`config.mk`:
```
export PLATFORM = asap7
export DESIGN_NAME = collision_scanner
export DESIGN_NICKNAME = d
export VERILOG_FILES = /design/src/rtl/collision_scanner.sv
export SDC_FILE = /design/constraint.sdc
export NUM_CORES = 1
export LEC_CHECK = 0
export BUFFER_PORTS_ARGS = -buffer_cell BUFx2_ASAP7_75t_R
export CORE_AREA = 1 1 23.5 23.7
export CORNER = TC
export DETAILED_ROUTE_END_ITERATION = 7
export DIE_AREA = 0 0 24.5 24.7
export PLACE_DENSITY = 0.78
export SLEW_MARGIN = 20
export SYNTH_ARGS = -nofsm -noshare
export SYNTH_HDL_FRONTEND = slang
export SYNTH_SLANG_ARGS = --single-unit
```
`constraint.sdc`:
```
# times in ps, capacitances in fF
create_clock -name clk -period 375 [get_ports clk]
set_input_delay 18.75 -clock clk [delete_from_list [all_inputs] [get_ports clk]]
set_output_delay 18.75 -clock clk [all_outputs]
set_load 2 [all_outputs]
```
`src/rtl/collision_scanner.sv`:
```
// Snapshots every snake on start, then scans one target segment per cycle against all
// live heads; per-snake hits collect into an accumulator that feeds sticky stop flags.
module collision_scanner #(
    parameter int NUM_SNAKES = 2,
    parameter int MAX_LEN    = 16,
    parameter int X_W        = 5,
    parameter int Y_W        = 5,
    parameter int LEN_BITS   = 5,
    parameter int GRID_W     = 32,
    parameter int GRID_H     = 24,
    parameter int SELF_CHECK = 1
) (
    input  logic                                       clk,
    input  logic                                       rst_n,
    input  logic                                       start,
    input  logic                                       clear,
    input  logic [NUM_SNAKES*MAX_LEN*(X_W+Y_W)-1:0]    snakes,
    input  logic [NUM_SNAKES*LEN_BITS-1:0]             lens,
    output logic                                       busy,
    output logic                                       done,
    output logic [NUM_SNAKES-1:0]                      stop,
    output logic [NUM_SNAKES-1:0]                      hit_now
);

    localparam int NUM_LEN = X_W + Y_W;
    localparam int J_W     = (NUM_SNAKES > 1) ? $clog2(NUM_SNAKES) : 1;
    localparam int K_W     = (MAX_LEN > 1) ? $clog2(MAX_LEN) : 1;

    typedef enum logic [1:0] {
        IDLE    = 2'd0,
        SCAN    = 2'd1,
        DONE_ST = 2'd2
    } state_t;

    state_t                              state_r, state_s;
    logic [NUM_SNAKES*MAX_LEN*NUM_LEN-1:0] snap_r;
    logic [NUM_SNAKES*LEN_BITS-1:0]      lens_r;
    logic [J_W-1:0]                      j_r, j_s;
    logic [K_W-1:0]                      k_r, k_s;
    logic [NUM_SNAKES-1:0]               acc_r, acc_s, hit_s;
    logic [NUM_LEN-1:0]                  tgt_seg_s;
    int                                  tgt_len_s;
    logic                                tgt_valid_s, first_s, last_s;

    function automatic int eff_len(input logic [LEN_BITS-1:0] l);
        return (int'(l) > MAX_LEN) ? MAX_LEN : int'(l);
    endfunction

    function automatic logic wall_hit(input logic [NUM_LEN-1:0] seg);
        return (int'(seg[X_W-1:0]) >= GRID_W) || (int'(seg[NUM_LEN-1:X_W]) >= GRID_H);
    endfunction

    // Compare the current snapshot target against every live head in parallel.
    always_comb begin
        hit_s       = {NUM_SNAKES{1'b0}};
        tgt_len_s   = eff_len(lens_r[int'(j_r)*LEN_BITS +: LEN_BITS]);
        tgt_seg_s   = snap_r[(int'(j_r)*MAX_LEN + int'(k_r))*NUM_LEN +: NUM_LEN];
        // A zero-length target snake makes every k invalid here.
        tgt_valid_s = (int'(k_r) < tgt_len_s);
        first_s     = (j_r == {J_W{1'b0}}) && (k_r == {K_W{1'b0}});
        for (int i = 0; i < NUM_SNAKES; i++) begin
            hit_s[i] = (eff_len(lens_r[i*LEN_BITS +: LEN_BITS]) != 0) &&
                       ((first_s && wall_hit(snap_r[i*MAX_LEN*NUM_LEN +: NUM_LEN])) ||
                        (tgt_valid_s &&
                         (snap_r[i*MAX_LEN*NUM_LEN +: NUM_LEN] == tgt_seg_s) &&
                         ((i != int'(j_r)) ||
                          ((k_r != {K_W{1'b0}}) && (SELF_CHECK != 0)))));
        end
    end

    // Next-state, counter stepping and accumulation.
    always_comb begin
        state_s = state_r;
        j_s     = j_r;
        k_s     = k_r;
        acc_s   = acc_r;
        last_s  = (int'(j_r) == NUM_SNAKES - 1) && (int'(k_r) == MAX_LEN - 1);
        case (state_r)
            IDLE: begin
                if (start) begin
                    state_s = SCAN;
                    j_s     = {J_W{1'b0}};
                    k_s     = {K_W{1'b0}};
                    acc_s   = {NUM_SNAKES{1'b0}};
                end else begin
                    state_s = IDLE;
                end
            end
            SCAN: begin
                acc_s = acc_r | hit_s;
                if (last_s) begin
                    state_s = DONE_ST;
                end else if (int'(k_r) == MAX_LEN - 1) begin
                    k_s = {K_W{1'b0}};
                    j_s = j_r + J_W'(1'b1);
                end else begin
                    k_s = k_r + K_W'(1'b1);
                end
            end
            DONE_ST: state_s = IDLE;
            default: state_s = IDLE;
        endcase
    end

    // State, counters, accumulator and the input snapshot.
    always_ff @(posedge clk or negedge rst_n) begin
        if (!rst_n) begin
            state_r <= IDLE;
            j_r     <= {J_W{1'b0}};
            k_r     <= {K_W{1'b0}};
            acc_r   <= {NUM_SNAKES{1'b0}};
            snap_r  <= {(NUM_SNAKES*MAX_LEN*NUM_LEN){1'b0}};
            lens_r  <= {(NUM_SNAKES*LEN_BITS){1'b0}};
        end else begin
            state_r <= state_s;
            j_r     <= j_s;
            k_r     <= k_s;
            acc_r   <= acc_s;
            if ((state_r == IDLE) && start) begin
                snap_r <= snakes;
                lens_r <= lens;
            end
        end
    end

    // Registered outputs; the DONE update takes priority over clear.
    always_ff @(posedge clk or negedge rst_n) begin
        if (!rst_n) begin
            busy    <= 1'b0;
            done    <= 1'b0;
            stop    <= {NUM_SNAKES{1'b0}};
            hit_now <= {NUM_SNAKES{1'b0}};
        end else begin
            busy <= (state_s == SCAN);
            done <= (state_s == DONE_ST);
            if (state_r == DONE_ST) begin
                hit_now <= acc_r;
                stop    <= clear ? acc_r : (stop | acc_r);
            end else if (clear) begin
                stop <= {NUM_SNAKES{1'b0}};
            end
        end
    end

endmodule
```
### Word level (Yosys, flattened, before mapping)

Index checks and enable logic that the tools add are counted.

* logic and storage cells: 81
* register bits after elaboration: 345
* input bits: 334
* output and inout bits: 6

* shift operators: 2
* equality and inequality tests: 10
* multiplexer cells: 19
* reduce and logical (&&, ||, !) cells: 25
* multiply operators: 2
* add/subtract/negate cells: 3
* magnitude comparators: 6
* bitwise operators: 4

Operators with widths (count)
* 320-bit by 11-bit variable part select with 10-bit output: 1
* 32-bit nonzero test: 2
* 10-bit == test: 2
* 5-bit > comparator, second input constant: 3
* 5-bit 2-to-1 mux: 3
* 4-bit 2-to-1 mux: 3
* 1-bit logical AND: 11
* 5-bit >= comparator, second input constant: 2
* 2-bit 2-to-1 mux: 5
* 10-bit by 5-bit variable part select with 5-bit output: 1
* 6-bit by 3-bit multiplier with 9-bit output, second input constant: 1
* 2-bit one-hot mux with 2 select lines: 2
* 4-bit one-hot mux with 2 select lines: 1
* 5-bit by 4-bit adder with 6-bit output: 1
* 2-bit != test, second input constant: 3
* 4-bit by 5-bit less-than comparator with 1-bit output: 1
* 4-bit by 1-bit adder with 4-bit output, second input constant: 1
* 2-bit by 1-bit == test with 1-bit output, second input constant: 2
* 2-bit == test, second input constant: 2
* 4-bit by 1-bit == test with 1-bit output, second input constant: 1
* 4-bit zero test: 1
* 1-bit logical OR: 4
* 1-bit by 3-bit multiplier with 4-bit output, second input constant: 1
* 1-bit 2-to-1 mux: 4
* other kinds (10): 13

### Longest topological paths before layout

Gate-level depths: netlist (run 1).

* word-level depth: 11
* mapped depth: 12
* depth with buffers taken out: 9

### Least setup slack after synthesis (run 1)

No wires, ideal clock.

* path kind: register to register
* start: register k_r[3]
* end: register acc_r[1]
* data required time: 356.3 ps
* library setup time: 18.7 ps
* arrival: 355.5 ps
* stages on the path, launching flop included: 11
* slack: 0.8 ps
* cells stage by stage: DFFASRHQNx1 -> INVx1 -> BUFx2 -> BUFx2 -> OAI21x1 -> AO211x2 -> NAND3x1 -> OA22x2 -> AND5x1 -> AND4x1 -> AO21x2

* cells in the longest elaborated chain, start to end: 10
* elaborated cells between the ends (all ways): 16

RTL lines
* start, declared: RTL line 39 `logic [K_W-1:0] k_r, k_s;`
* start signal, assigned: RTL line 110 `k_r <= {K_W{1'b0}};`
* start signal, assigned: RTL line 117 `k_r <= k_s;`
* 5-bit by 4-bit adder with 6-bit output: RTL line 57 `tgt_seg_s = snap_r[(int'(j_r)*MAX_LEN + int'(k_r))*NUM_LEN +: NUM_LEN];`
* 6-bit by 3-bit multiplier with 9-bit output: RTL line 57
* 320-bit by 11-bit variable part select with 10-bit output: RTL line 57
* 10-bit == test: RTL line 65 `(snap_r[i*MAX_LEN*NUM_LEN +: NUM_LEN] == tgt_seg_s) &&`
* 1-bit logical AND: RTL line 64 `(tgt_valid_s &&`
* 1-bit logical AND: RTL line 65
* 1-bit logical OR (*): RTL line 63 `((first_s && wall_hit(snap_r[i*MAX_LEN*NUM_LEN +: NUM_LEN])) ||`
* 1-bit logical AND (*): RTL line 62 `hit_s[i] = (eff_len(lens_r[i*LEN_BITS +: LEN_BITS]) != 0) &&`
* 2-bit OR (*): RTL line 90 `acc_s = acc_r | hit_s;`
* 2-bit one-hot mux with 2 select lines (*): RTL line 78 `case (state_r)`
* end signal, assigned: RTL line 111 `acc_r <= {NUM_SNAKES{1'b0}};`
* end signal, assigned: RTL line 118 `acc_r <= acc_s;`
* end, declared: RTL line 40 `logic [NUM_SNAKES-1:0] acc_r, acc_s, hit_s;`

Mark *: on every way between the ends. The rest lies on a longest branch, timed or not.
A chain may end at the register's enable or synchronous reset.

### Worst setup path after layout (run 1)

* start: register k_r[1]
* end: register acc_r[1]

Same word-level chain as after synthesis.

==> results.md, run 1 <==
- The run finished, with violations left.
- The checks that failed: hold timing, setup timing.
- Summed over all cells, the static leakage comes to 286.1 nW.
- The starting density of the core is 51.82%.
- CTS built an H-tree with a depth of 1.
- The detail route stage leaves a number of antenna-violating nets equal to 0.
- In the synthesized netlist, the number of instances is 1712.
- The fraction of the cycle the final worst path needs is 111.8%.
- The core outline area is 503.4 µm².
- The cell repeated most along the worst path is AOI221x1_ASAP7_75t_R.
- The floorplan step defined a die boundary enclosing 605.2 µm².
- Entering global routing, the biggest net connects 117 pins.
- Of the total synthesized cell area, the portion taken by XOR and XNOR cells is 0.5644%.
- The category of the worst setup path launch point is a flop.
- The maximum ir drop on the vdd rail is 7.523 mV.
- After synthesis, the largest family of logic cells by area is compound AO/OA/AOI/OAI gates.
- Counting I/O delays and the setup requirement, the final critical path takes 419.1 ps.
- Synthesis inferred 343 register bits.
- The complex-gate fraction of the synthesized area is 25.35%.
- For this run, design rule violations remaining after detail routing come to 0.
- The share of flip-flops with an asynchronous set or reset after synthesis is 100.0%.
- The M2 track utilization from global routing is 34.99%.
- The number of primary I/O pins is 340.
- For this run, the top clock speed supported by timing is 2.386 GHz.
- Global routing used 3.084% of the available M4 tracks.
- The global route total overflow is 0.
- The estimated wirelength of the detail-placed design is 5.328 mm.
- The number of failing hold endpoints at the final stage came to 85.
- The adder-cell area share of the yosys netlist is 0.1509%.
- After detailed routing, the total wire length is 9.137 mm.
- By startpoint and endpoint, the worst setup path is classified as reg2reg.
- The data arrival time of the critical path is 491 ps.
- The final cell utilization of the core is 79.34%.
- Fill cells in the final layout number 2020.
- The reported max-cap violation count is 0.
- The final net count is 3863.
- The total setup violations reported at the end of the flow is 2.
- Setup repair after global routing could not meet its margin everywhere.
- At the end of routability-driven placement, the weighted congestion stood at 0.6341.
- The signal on the critical path passes through BUFx6f, BUFx12f, AND2x2, AO21x1, AOI221x1, OR4x1, XNOR2x1, AOI221x1, AND5x1, AND4x1, AO21x2.
- The clock passes through at most 3 buffers.
- Leaving out fill and tap cells, the most frequent cell in the layout is BUFx2_ASAP7_75t_R.
- In this run the tool buffered the top-level ports with 339 buffer cells.
- The M3 layer usage reported by global route is 30.65%.
- For this run, the leading register cell type out of synthesis is DFFASRHQNx1_ASAP7_75t_R.
- The CTS tree is built.
- The path class of the tightest hold or removal check is in2reg.
- The ratio of routed vias to standard cells is 7.143.
- The number of unique standard cell types used by synthesis is 46.
- Final hold analysis gives a worst-case slack of -5.716 ps.
- The number of antenna diodes in the final layout is 0.
- The area of the mapped netlist is 260.9 µm².
- The TritonCTS sink count is 343.
- Total power for the finished layout comes to 7.304 mW.
- In the post-route analysis, the smallest setup slack over all paths is -44.09 ps.
- The number of warnings issued by yosys is 1.
- The number of placed instances, taps included, is 2530.
- Clock latency on the worst-skew pair, taken at its later pin, is 95 ps.
- The power density normalized to cell area is 18290 nW/µm².
- The tree is rooted in a BUFx8_ASAP7_75t_R.
- For this design, the slowest cell found on the critical path is DFFASRHQNx1_ASAP7_75t_R.
- After Yosys synthesis, and, or, nand and nor cells account for 18.96% of the synthesized area.
- In the layout the commonest cells are 1478 x BUFx2_ASAP7_75t_R, 430 x AO21x1_ASAP7_75t_R, 343 x DFFASRHQNx1_ASAP7_75t_R, 343 x TIEHIx1_ASAP7_75t_R, 315 x NOR2x1_ASAP7_75t_R.
- The highest cell delay on the worst timing path is 65 ps.
- Summing the sequential cell areas from Yosys gives 49.84% of the chip area.
- The average instance in the mapped netlist occupies 0.1524 µm².
- The number of max-slew violations in the final report is 0.
- The floorplan has 83 rows.
- The total iterations of the first detailed-routing run is 6.
- Data on the critical path is required at its endpoint by 447 ps.
- The average routed wire per standard cell is 2.464 µm.
- The TritonCTS buffer count is 20.
- The DRC violation total after the first TritonRoute iteration is 858.
- The first global-routing pass estimated 11.49 mm of wire.
- The relative max-transition margin is 19.92%.
- The global-route total usage across every layer is 14.91%.
- The clock-pin slew on the worst setup and hold paths is 21 ps.
- The final standard cell count with taps included and fillers excluded is 3708.
- The share of final-layout standard cells stronger than drive strength 1 is 51.58%.
- The pin slew with the least headroom to its limit is 256.2 ps.
- The worst setup path is captured at a flop.
- The layer carrying the most global-route usage is M2.
- The die span in y is 24.70 µm.
- The via count of the first global-routing pass is 20880.
- The area growth from synthesis to layout is 53.08%.
- Clock skew on the completed layout was measured at 8.432 ps.
- The worst-path maximum fanout is 29.
- The critical path buffer and inverter count is 2.
- The horizontal die dimension is 24.50 µm.
- The number of vias after detailed routing is 26490.
- The family of cells with the greatest summed delay on the critical path is simple AND/OR/NAND/NOR gates.
==> final timing paths <==
| path | slack, ps | cells after the start | end | startpoint |
|---|---|---|---|---|
| max | -44 | 11 | acc_r[1]$_DFFE_PN0P_ | k_r[1]$_DFFE_PN0P_ |
| min | -6 | 5 | snap_r[31]$_DFFE_PN0P_ | snakes[31] |
| max reg2reg | -44 | 11 | acc_r[1]$_DFFE_PN0P_ | k_r[1]$_DFFE_PN0P_ |
| min reg2reg | 59 | 1 | hit_now[1]$_DFFE_PN0P_ | hit_now[1]$_DFFE_PN0P_ |
| max in group asynchronous | 258 | 7 | snap_r[183]$_DFFE_PN0P_ | rst_n |
| min in group asynchronous | 0.5 | 5 | snap_r[56]$_DFFE_PN0P_ | rst_n |
==> metrics by stage <==
stage | TNS (ps) | hold WS, ps | setup WS [ps] | area, µm²
after floorplan | 0 | -2.413 | 0.7925 | 275.9
after global routing | -95.77 | -8.284 | -50.11 | 399.4
final | -85.34 | -5.716 | -44.09 | 399.4
after global placement | -43.66 | 33.33 | -24.52 | 306.7
after CTS | -56.49 | -54.53 | -28.79 | 353.6
after detailed placement | -59.49 | 34.02 | -31.12 | 306.7
==> registers in the layout, indices dropped and copies added, names as in the netlist <==
signal	count
hit_now	2
lens_r	10
snap_r	320
j_r	1
done	1
acc_r	2
k_r	4
stop	2
state_r	1
==> metal layers <==
| layer | share of wire [%] | up-vias | routed length (µm) |
|---|---|---|---|
| M5 | 5.4 | 8 | 494 |
| M3 | 52 | 2974 | 4707 |
| M1 | - | 9220 | - |
| M6 | 0.011 | 4 | 1 |
| M7 | 0.077 | - | 7 |
| M4 | 15 | 437 | 1368 |
| M2 | 28 | 13850 | 2557 |
==> logic make-up (layout without fill, tap and decap cells) <==
kind of cell / Yosys count / count (layout)
fa+ha+maj: 3 / 3
xor+xnor: 9 / 9
flops: 343 / 343
buf+inv: 184 / 1672
simple gates: 547 / 547
compound gates: 625 / 625
other cells: 1 / 343
==> where the power goes <==
group / total, mW / internal, mW / switching, mW / leakage [nW]
logic: 4.21 / 2.33 / 1.88 / 216
clock network: 0.828 / 0.424 / 0.404 / 12.2
registers: 2.27 / 1.80 / 0.473 / 58.1
total: 7.30 / 4.55 / 2.76 / 286
==> synthesized netlist by cell type (9+ instances only) <==
library cell,count,area (µm²)
INVx1_ASAP7_75t_R,42,1.837
AO22x1_ASAP7_75t_R,12,1.575
DFFASRHQNx1_ASAP7_75t_R,343,130.0
BUFx3_ASAP7_75t_R,10,0.8748
NOR2x1_ASAP7_75t_R,315,27.56
OA21x2_ASAP7_75t_R,18,1.837
OR4x1_ASAP7_75t_R,17,1.735
AND2x2_ASAP7_75t_R,87,7.611
AOI211x1_ASAP7_75t_R,13,2.274
BUFx2_ASAP7_75t_R,118,8.602
OA22x2_ASAP7_75t_R,9,1.312
AOI21x1_ASAP7_75t_R,12,1.400
OR2x2_ASAP7_75t_R,16,1.400
OA211x2_ASAP7_75t_R,27,3.149
AO21x1_ASAP7_75t_R,430,37.62
NAND2x1_ASAP7_75t_R,23,2.012
AND4x1_ASAP7_75t_R,18,1.837
AO221x1_ASAP7_75t_R,36,5.249
OAI21x1_ASAP7_75t_R,16,1.866
AOI221x1_ASAP7_75t_R,12,2.449
AND3x1_ASAP7_75t_R,37,3.237
OR3x1_ASAP7_75t_R,19,1.662
==> cell type report <==
class                           instances  area, µm²  share of cell area [%]
Timing Repair Buffer                 1593      121.5                   30.42
Clock buffer                           30      7.523                   1.884
Clock inverter                          5     0.7290                  0.1825
Sequential cell                       343      130.0                   32.56
Tap cell                              166      4.841                   1.212
Inverter                               44      1.997                  0.5001
Tie cell                              343      15.00                   3.756
Multi-Input combinational cell       1184      117.8                   29.49
==> tightest hold or removal path, cell delays in order <==
cell                delay, ps
BUFx2_ASAP7_75t_R          15
BUFx2_ASAP7_75t_R          17
BUFx2_ASAP7_75t_R          17
AO21x1_ASAP7_75t_R         19
BUFx2_ASAP7_75t_R          18
==> repair_timing <==
item | in CTS | in global routing
hold buffers | 517 | 619
resized for setup | 7 | 1
endpoints found under the setup margin | 2 | 2
setup buffers | 4 | 0
cloned | 1 | 0
pin swaps | 10 | 4
endpoints found under the hold margin | 398 | 329
No activity file was read; power rests on OpenSTA's default activity.
==> inputs of run 2 (changes only) <==
--- a/config.mk
+++ b/config.mk
@@ -6,11 +6,12 @@
 export NUM_CORES = 1
 export LEC_CHECK = 0
 export BUFFER_PORTS_ARGS = -buffer_cell BUFx2_ASAP7_75t_R
-export CORE_AREA = 1 1 23.5 23.7
+export CORE_AREA = 1 1 23.3 23.5
 export CORNER = TC
+export CTS_BUF_LIST = BUFx4_ASAP7_75t_R
 export DETAILED_ROUTE_END_ITERATION = 7
-export DIE_AREA = 0 0 24.5 24.7
-export PLACE_DENSITY = 0.78
+export DIE_AREA = 0 0 24.3 24.5
+export PLACE_DENSITY = 0.8
 export SLEW_MARGIN = 20
 export SYNTH_ARGS = -nofsm -noshare
 export SYNTH_HDL_FRONTEND = slang
==> results.md, run 2 (synthesis results as in run 1) <==
- Run status: complete, but fails checks (unchanged).
- Failing checks: hold timing, setup timing (unchanged).
- The relative max-transition margin is 56.76% (was 19.92%).
- The final routed DRC violation total was 0 (unchanged).
- The core outline area is 498.6 µm² (was 503.4 µm²).
- The fraction of the cycle the final worst path needs came to 111.7% (was 111.8%).
- The final cell utilization of the core is 81.26% (was 79.34%).
- The total iterations of the first detailed-routing run is 5 (was 6).
- The maximum clock frequency is 2.388 GHz (was 2.386 GHz).
- Setup repair after global routing missed its margin: yes (unchanged).
- The TritonCTS buffer count is 59 (was 20).
- The CTS tree is built (unchanged).
- The number of primary I/O pins is 340 (unchanged).
- The final RePlAce weighted congestion is 0.6396 (was 0.6341).
- The leakage dissipation was 290.8 nW (was 286.1 nW).
- The worst clock skew on the final layout is 12.20 ps (was 8.432 ps).
- Highest-count cells in the layout ignoring fill and taps: 1502 x BUFx2_ASAP7_75t_R, 430 x AO21x1_ASAP7_75t_R, 343 x DFFASRHQNx1_ASAP7_75t_R, 343 x TIEHIx1_ASAP7_75t_R, 315 x NOR2x1_ASAP7_75t_R (was 1478 x BUFx2_ASAP7_75t_R, 430 x AO21x1_ASAP7_75t_R, 343 x DFFASRHQNx1_ASAP7_75t_R, 343 x TIEHIx1_ASAP7_75t_R, 315 x NOR2x1_ASAP7_75t_R).
- The class of the worst hold path is in2reg (unchanged).
- The number of max-slew violations in the final report is 0 (unchanged).
- The total chip power is 7.508 mW (was 7.304 mW).
- The estimated wirelength of the detail-placed design is 5.472 mm (was 5.328 mm).
- The highest cell delay on the worst timing path is 66 ps (was 65 ps).
- The final critical delay including setup and external delays is 418.7 ps (was 419.1 ps).
- The global route total overflow is 0 (unchanged).
- The most common cell after layout, fill and taps aside is BUFx2_ASAP7_75t_R (unchanged).
- Biggest registers after layout: snap_r (320), lens_r (10), k_r (4) (unchanged).
- The fill cell total of the finished layout was 1944 (was 2020).
- The path type of the worst setup path is reg2reg (unchanged).
- The flip-flop count of the largest register after layout is 320 (unchanged).
- The final net count is 3944 (was 3863).
- The worst-path maximum fanout is 9 (was 29).
- The number of levels the H-tree was split into was 2 (was 1).
- The maximum ir drop on the vdd rail came to 7.746 mV (was 7.523 mV).
- The die area is 595.4 µm² (was 605.2 µm²).
- The count of buffers from port buffering is 339 (unchanged).
- The global-route total usage across every layer was 16.17% (was 14.91%).
- The count of inserted antenna diode cells is 0 (unchanged).
- The smallest setup slack after layout is -43.74 ps (was -44.09 ps).
- The endpoint class of the critical path is a flop (unchanged).
- The worst hold margin was -22.41 ps (was -5.716 ps).
- The share of final-layout standard cells stronger than drive strength 1 is 52.99% (was 51.58%).
- The TritonCTS sink count is 343 (unchanged).
- The pin slew with the least headroom to its limit is 138.4 ps (was 256.2 ps).
- The clock tree root driver cell is BUFx4_ASAP7_75t_R (was BUFx8_ASAP7_75t_R).
- The via count of the first global-routing pass came to 21620 (was 20880).
- The DRC violation total after the first TritonRoute iteration is 985 (was 858).
- The reported max-cap violation count is 0 (unchanged).
- The average routed wire per standard cell came to 2.591 µm (was 2.464 µm).
- The largest net degree at the start of global routing is 133 (was 117).
- The ratio of routed vias to standard cells is 7.225 (was 7.143).
- The clock-pin slew on the worst setup and hold paths is 21 ps (about the same).
- The placement-stage worst setup slack is -24.87 ps (was -31.12 ps).
- The first-pass GRT wire length was 12.03 mm (was 11.49 mm).
- The largest register by flop count is snap_r (unchanged).
- The worst path required time came to 461 ps (was 447 ps).
- The worst-skew pair later-pin latency is 113 ps (was 95 ps).
- The area added between synthesis and finish is 55.28% (was 53.08%).
- The maximum buffer depth of the clock tree was 3 (unchanged).
- The overall routed net length is 9.875 mm (was 9.137 mm).
- The number of nets with antenna violations after routing came to 0 (unchanged).
- The horizontal die dimension is 24.30 µm (was 24.50 µm).
- The die span in y is 24.50 µm (was 24.70 µm).
- The row count is 83 (unchanged).
- The starting density of the core is 52.33% (was 51.82%).
- The number of failing hold endpoints at the final stage is 237 (was 85).
- The data arrival time of the critical path was 504 ps (was 491 ps).
- The total setup violations reported at the end of the flow is 2 (unchanged).
- The slowest cell on the critical path is DFFASRHQNx1_ASAP7_75t_R (unchanged).
- The number of vias after detailed routing is 27540 (was 26490).
- Critical path cell sequence: BUFx3, NOR2x2, BUFx6f, BUFx3, AO21x1, AND2x2, OAI22x1, AO21x1, AND2x2, XOR2x2, AND5x1, AO21x2 (was BUFx6f, BUFx12f, AND2x2, AO21x1, AOI221x1, OR4x1, XNOR2x1, AOI221x1, AND5x1, AND4x1, AO21x2).
- The category of the worst setup path launch point was a flop (unchanged).
- The power density normalized to cell area is 18530 nW/µm² (was 18290 nW/µm²).
-- run 2: cell types whose count changed in the layout (fill, tap and decap cells not counted), moves of 4 or more --
cell / change
BUFx6f_ASAP7_75t_R: +12
BUFx8_ASAP7_75t_R: -5
BUFx12f_ASAP7_75t_R: +4
BUFx16f_ASAP7_75t_R: -19
BUFx2_ASAP7_75t_R: +24
AND2x4_ASAP7_75t_R: +4
BUFx4_ASAP7_75t_R: +85
BUFx10_ASAP7_75t_R: -4
BUFx3_ASAP7_75t_R: -6
INVx2_ASAP7_75t_R: +10
-- run 2: metal layers --
metal / part of all wire (%) / vias to the layer above / wire, µm / GRT usage (%)
M7: 0.051 / - / 5 / 0.1329
M6: 0.19 / 4 / 19 / 0
M5: 7.0 / 11 / 693 / 4.963
M4: 16 / 647 / 1613 / 5.619
M3: 50 / 3472 / 4966 / 32.85
M2: 26 / 14000 / 2576 / 36.20
M1: - / 9410 / - / -
-- run 2: repair_timing --
item,CTS,global route
pin swaps,7,16
endpoints found under the setup margin,2,2
hold endpoints to repair,457,561
cloned,3,2
hold buffers,529,636
gates resized for setup,13,9
setup buffers,6,3
-- run 2: report_power, final --
group	switching (mW)	internal (mW)	total, mW
registers	0.516	1.80	2.31
clock network	0.426	0.405	0.831
logic	1.95	2.41	4.36
total	2.89	4.61	7.51
-- run 2: cell type report --
cell class              count  area, µm²  share of cell area [%]
flip-flops and latches    343      130.0                   32.10
repair buffers           1632      125.6                   31.00
multi-input cells        1187      118.2                   29.19
tie cells                 343      15.00                   3.703
clock buffers              84      8.573                   2.116
well taps                 166      4.841                   1.195
inverters                  44      1.997                  0.4931
clock inverters            13     0.8311                  0.2051
-- run 2: path summary, 6_finish.rpt --
path	slack, ps	cells past startpoint	startpoint	endpoint
max in group asynchronous	183	8	rst_n	snap_r[120]$_DFFE_PN0P_
min in group asynchronous	9	6	rst_n	snap_r[6]$_DFFE_PN0P_
worst min-delay path	-22	5	snakes[153]	snap_r[153]$_DFFE_PN0P_
worst max-delay path	-44	12	k_r[1]$_DFFE_PN0P_	acc_r[1]$_DFFE_PN0P_
worst min register to register	58	1	hit_now[0]$_DFFE_PN0P_	hit_now[0]$_DFFE_PN0P_
worst max register to register	-44	12	k_r[1]$_DFFE_PN0P_	acc_r[1]$_DFFE_PN0P_
-- run 2: worst max-delay path, delay by kind of cell, from the launching register on --
family,cells,cell delay [ps]
compound gates,4,89
simple gates,4,114
xor+xnor,1,34
buf+inv,3,86
flops,1,66
-- run 2: per-stage QoR --
step	std cells	setup TNS [ps]	instance area (µm²)
final	3812	-80.12	405.1
after detailed placement	2535	-45.14	307.5
after floorplan	2054	0	275.9
after CTS	3170	-49.86	357.2
after global routing	3812	-84.27	405.1
after global placement	2535	-37.83	307.5
==> inputs of run 3 (changes only) <==
--- a/config.mk
+++ b/config.mk
@@ -6,13 +6,14 @@
 export NUM_CORES = 1
 export LEC_CHECK = 0
 export BUFFER_PORTS_ARGS = -buffer_cell BUFx2_ASAP7_75t_R
-export CORE_AREA = 1 1 23.3 23.5
+export CORE_AREA = 1 1 22.9 23.1
 export CORNER = TC
 export CTS_BUF_LIST = BUFx4_ASAP7_75t_R
 export DETAILED_ROUTE_END_ITERATION = 7
-export DIE_AREA = 0 0 24.3 24.5
-export PLACE_DENSITY = 0.8
+export DIE_AREA = 0 0 23.9 24.1
+export PLACE_DENSITY = 0.79
 export SLEW_MARGIN = 20
 export SYNTH_ARGS = -nofsm -noshare
 export SYNTH_HDL_FRONTEND = slang
 export SYNTH_SLANG_ARGS = --single-unit
+export TNS_END_PERCENT = 1
==> constraint.sdc (replaced) <==
# times in ps, capacitances in fF
create_clock -name clk -period 400 [get_ports clk]
set_input_delay 20 -clock clk [delete_from_list [all_inputs] [get_ports clk]]
set_output_delay 20 -clock clk [all_outputs]
set_load 2 [all_outputs]
==> results.md, run 3 (synthesis results as in run 1) <==
- The reported max-cap violation count is 0 (unchanged).
- The TritonCTS buffer count is 59 (unchanged).
- The beginning of the worst register-to-register path is k_r[0]$_DFFE_PN0P_ (was k_r[1]$_DFFE_PN0P_).
- The first-pass GRT wire length came to 11.72 mm (was 12.03 mm).
- The switching share of power is 38.22% (was 38.54%).
- The power density normalized to cell area was 17230 nW/µm² (was 18530 nW/µm²).
- The area taken by multi-input logic gates was 118.0 µm² (was 118.2 µm²).
- The final routed DRC violation total is 0 (unchanged).
- The total chip power came to 6.945 mW (was 7.508 mW).
- The final critical delay including setup and external delays is 423.5 ps (was 418.7 ps).
- The register-to-register path setup slack came to -24 ps (was -44 ps).
- Failing checks: hold timing, setup timing (unchanged).
- The CTS tree is built (unchanged).
- The share of final-layout standard cells stronger than drive strength 1 is 52.72% (was 52.99%).
- The number of nets with antenna violations after routing is 0 (unchanged).
- The internal portion of total power is 4.290 mW (was 4.614 mW).
- The number of vias after detailed routing is 27220 (was 27540).
- The highest cell delay on the worst timing path is 66 ps (about the same).
- The overall routed net length came to 9.522 mm (was 9.875 mm).
- The starting density of the core is 54.55% (was 52.33%).
- The smallest setup slack after layout came to -23.55 ps (was -43.74 ps).
- The class of the worst hold path is in2reg (unchanged).
- The die area is 576.0 µm² (was 595.4 µm²).
- The estimated wirelength of the detail-placed design was 5.298 mm (was 5.472 mm).
- Setup repair after global routing missed its margin: yes (unchanged).
- The via count of the first global-routing pass is 21240 (was 21620).
- The global route total overflow came to 0 (unchanged).
- The endpoint class of the critical path is a flop (unchanged).
- The number of primary I/O pins came to 340 (unchanged).
- The worst-skew pair later-pin latency was 108 ps (was 113 ps).
- The relative max-transition margin is 35.95% (was 56.76%).
- The area occupied by registers is 130.0 µm² (unchanged).
- The worst hold margin is -32.51 ps (was -22.41 ps).
- The switching component of the power is 2.654 mW (was 2.893 mW).
- The TritonCTS sink count is 343 (unchanged).
- The count of inserted antenna diode cells was 0 (unchanged).
- The worst clock skew on the final layout was 8.261 ps (was 12.20 ps).
- The final standard cell count with taps included and fillers excluded is 3789 (was 3812).
- The horizontal die dimension came to 23.90 µm (was 24.30 µm).
- The leakage dissipation is 289.3 nW (was 290.8 nW).
- The combinational share of power is 57.9% (was 58.1%).
- The clock power share is 11.2% (was 11.1%).
- The global-route total usage across every layer is 16.15% (was 16.17%).
- The average routed wire per standard cell was 2.513 µm (was 2.591 µm).
- The pin slew with the least headroom to its limit came to 205.0 ps (was 138.4 ps).
- The clock-pin slew on the worst setup and hold paths was 19 ps (was 21 ps).
- The clock tree root driver cell is BUFx4_ASAP7_75t_R (unchanged).
- Critical path cell sequence: BUFx6f, NOR2x2, BUFx6f, BUFx3, AO21x1, AO221x1, OA21x2, NAND3x1, OR3x1, AND5x1, AND4x1, AO21x2 (was BUFx3, NOR2x2, BUFx6f, BUFx3, AO21x1, AND2x2, OAI22x1, AO21x1, AND2x2, XOR2x2, AND5x1, AO21x2).
- The number of max-slew violations in the final report came to 0 (unchanged).
- The post-route cell area is 403.0 µm² (was 405.1 µm²).
- The setup total negative slack is -42.46 ps (was -80.12 ps).
- The area added between synthesis and finish was 54.48% (was 55.28%).
- The largest register by flop count is snap_r (unchanged).
- The number of levels the H-tree was split into was 2 (unchanged).
- The die span in y is 24.10 µm (was 24.50 µm).
- The final RePlAce weighted congestion is 0.6486 (was 0.6396).
- The total setup violations reported at the end of the flow is 3 (was 2).
- Run status: complete, but fails checks (unchanged).
- The maximum buffer depth of the clock tree was 3 (unchanged).
- The flip-flop count of the largest register after layout is 320 (unchanged).
- The row count was 81 (was 83).
- The relative contribution of sequential cells to total power is 30.9% (was 30.8%).
- The slowest cell on the critical path is DFFASRHQNx1_ASAP7_75t_R (unchanged).
- The largest net degree at the start of global routing was 156 (was 133).
- The worst-path maximum fanout is 8 (was 9).
- The ratio of routed vias to standard cells came to 7.184 (was 7.225).
- The number of failing hold endpoints at the final stage is 240 (was 237).
- The final net count was 3924 (was 3944).
- The maximum clock frequency is 2.361 GHz (was 2.388 GHz).
- The data arrival time of the critical path is 514 ps (was 504 ps).
- The DRC violation total after the first TritonRoute iteration came to 874 (was 985).
- Highest-count cells in the layout ignoring fill and taps: 1495 x BUFx2_ASAP7_75t_R, 430 x AO21x1_ASAP7_75t_R, 343 x DFFASRHQNx1_ASAP7_75t_R, 343 x TIEHIx1_ASAP7_75t_R, 315 x NOR2x1_ASAP7_75t_R (was 1502 x BUFx2_ASAP7_75t_R, 430 x AO21x1_ASAP7_75t_R, 343 x DFFASRHQNx1_ASAP7_75t_R, 343 x TIEHIx1_ASAP7_75t_R, 315 x NOR2x1_ASAP7_75t_R).
- The count of buffers from port buffering is 339 (unchanged).
- The fraction of the cycle the final worst path needs came to 105.9% (was 111.7%).
- Biggest registers after layout: snap_r (320), lens_r (10), k_r (4) (unchanged).
- The total placed instance area was 305.2 µm² (was 307.5 µm²).
- The final cell utilization of the core is 84.26% (was 81.26%).
- The category of the worst setup path launch point is a flop (unchanged).
- The worst path required time was 491 ps (was 461 ps).
- The beginning of the worst hold path is snakes[227] (was snakes[153]).
- The fill cell total of the finished layout is 1784 (was 1944).
- The core outline area is 478.3 µm² (was 498.6 µm²).
- The worst setup path startpoint is k_r[0]$_DFFE_PN0P_ (was k_r[1]$_DFFE_PN0P_).
- The cell count after placement is 2511 (was 2535).
- The most common cell after layout, fill and taps aside is BUFx2_ASAP7_75t_R (unchanged).
- The cell repeated most along the worst path is BUFx6f_ASAP7_75t_R.
- The total iterations of the first detailed-routing run was 7 (was 5).
- The maximum ir drop on the vdd rail is 8.643 mV (was 7.746 mV).
- The path type of the worst setup path is reg2reg (unchanged).
## run 3: area by class of cell
type | instances | area share [%]
flip-flops and latches | 343 | 32.26
tie cells | 343 | 3.722
inverters | 44 | 0.5028
multi-input cells | 1185 | 29.27
well taps | 162 | 1.172
clock inverters | 13 | 0.1917
repair buffers | 1614 | 30.72
clock buffers | 85 | 2.152
## run 3: what timing repair did
item | CTS | global route
pin swaps | 14 | 7
setup buffers | 14 | 4
cloned | 2 | 2
hold buffers | 526 | 632
setup endpoints to repair | 2 | 12
endpoints found under the hold margin | 503 | 333
## run 3: through the flow
step	hold slack (ps)	setup WS (ps)
5_1_grt	-40.41	-20.34
6_report	-32.51	-23.55
4_1_cts	-69.99	-3.316
3_3_place_gp	35.05	-6.634
3_5_place_dp	35.63	-11.72
2_1_floorplan	-1.163	25.79
## run 3: power groups by stage
stage               registers, mW  clock network [mW]  logic (mW)
global placement             2.13                   0        2.96
global route                 2.16               0.806        4.11
CTS                          2.11               0.756        3.46
floorplan                    2.03                   0        2.53
finish                       2.15               0.779        4.02
detailed placement           2.13                   0        3.00
## run 3: worst max-delay path: cells and delay by family (launching register included)
| kind | cells | cell delay [ps] |
|---|---|---|
| buf+inv | 3 | 78 |
| compound gates | 4 | 102 |
| flops | 1 | 66 |
| simple gates | 5 | 150 |
## run 3: worst paths after layout
kind | to | depth (start not counted)
setup reg to reg | acc_r[1]$_DFFE_PN0P_ | 12
setup / recovery | acc_r[1]$_DFFE_PN0P_ | 12
hold reg to reg | stop[0]$_DFFE_PN0P_ | 1
max in group asynchronous | snap_r[229]$_DFFE_PN0P_ | 7
min in group asynchronous | snap_r[136]$_DFFE_PN0P_ | 6
hold / removal | snap_r[227]$_DFFE_PN0P_ | 4
## run 3: per-layer routing
metal	vias to the layer above	GRT usage, %	routed length (µm)
M1	9369	-	-
M2	14000	36.70	2541
M3	3281	32.05	4762
M4	551	5.584	1577
M5	16	5.681	615
M6	8	0	10
M7	-	0	15
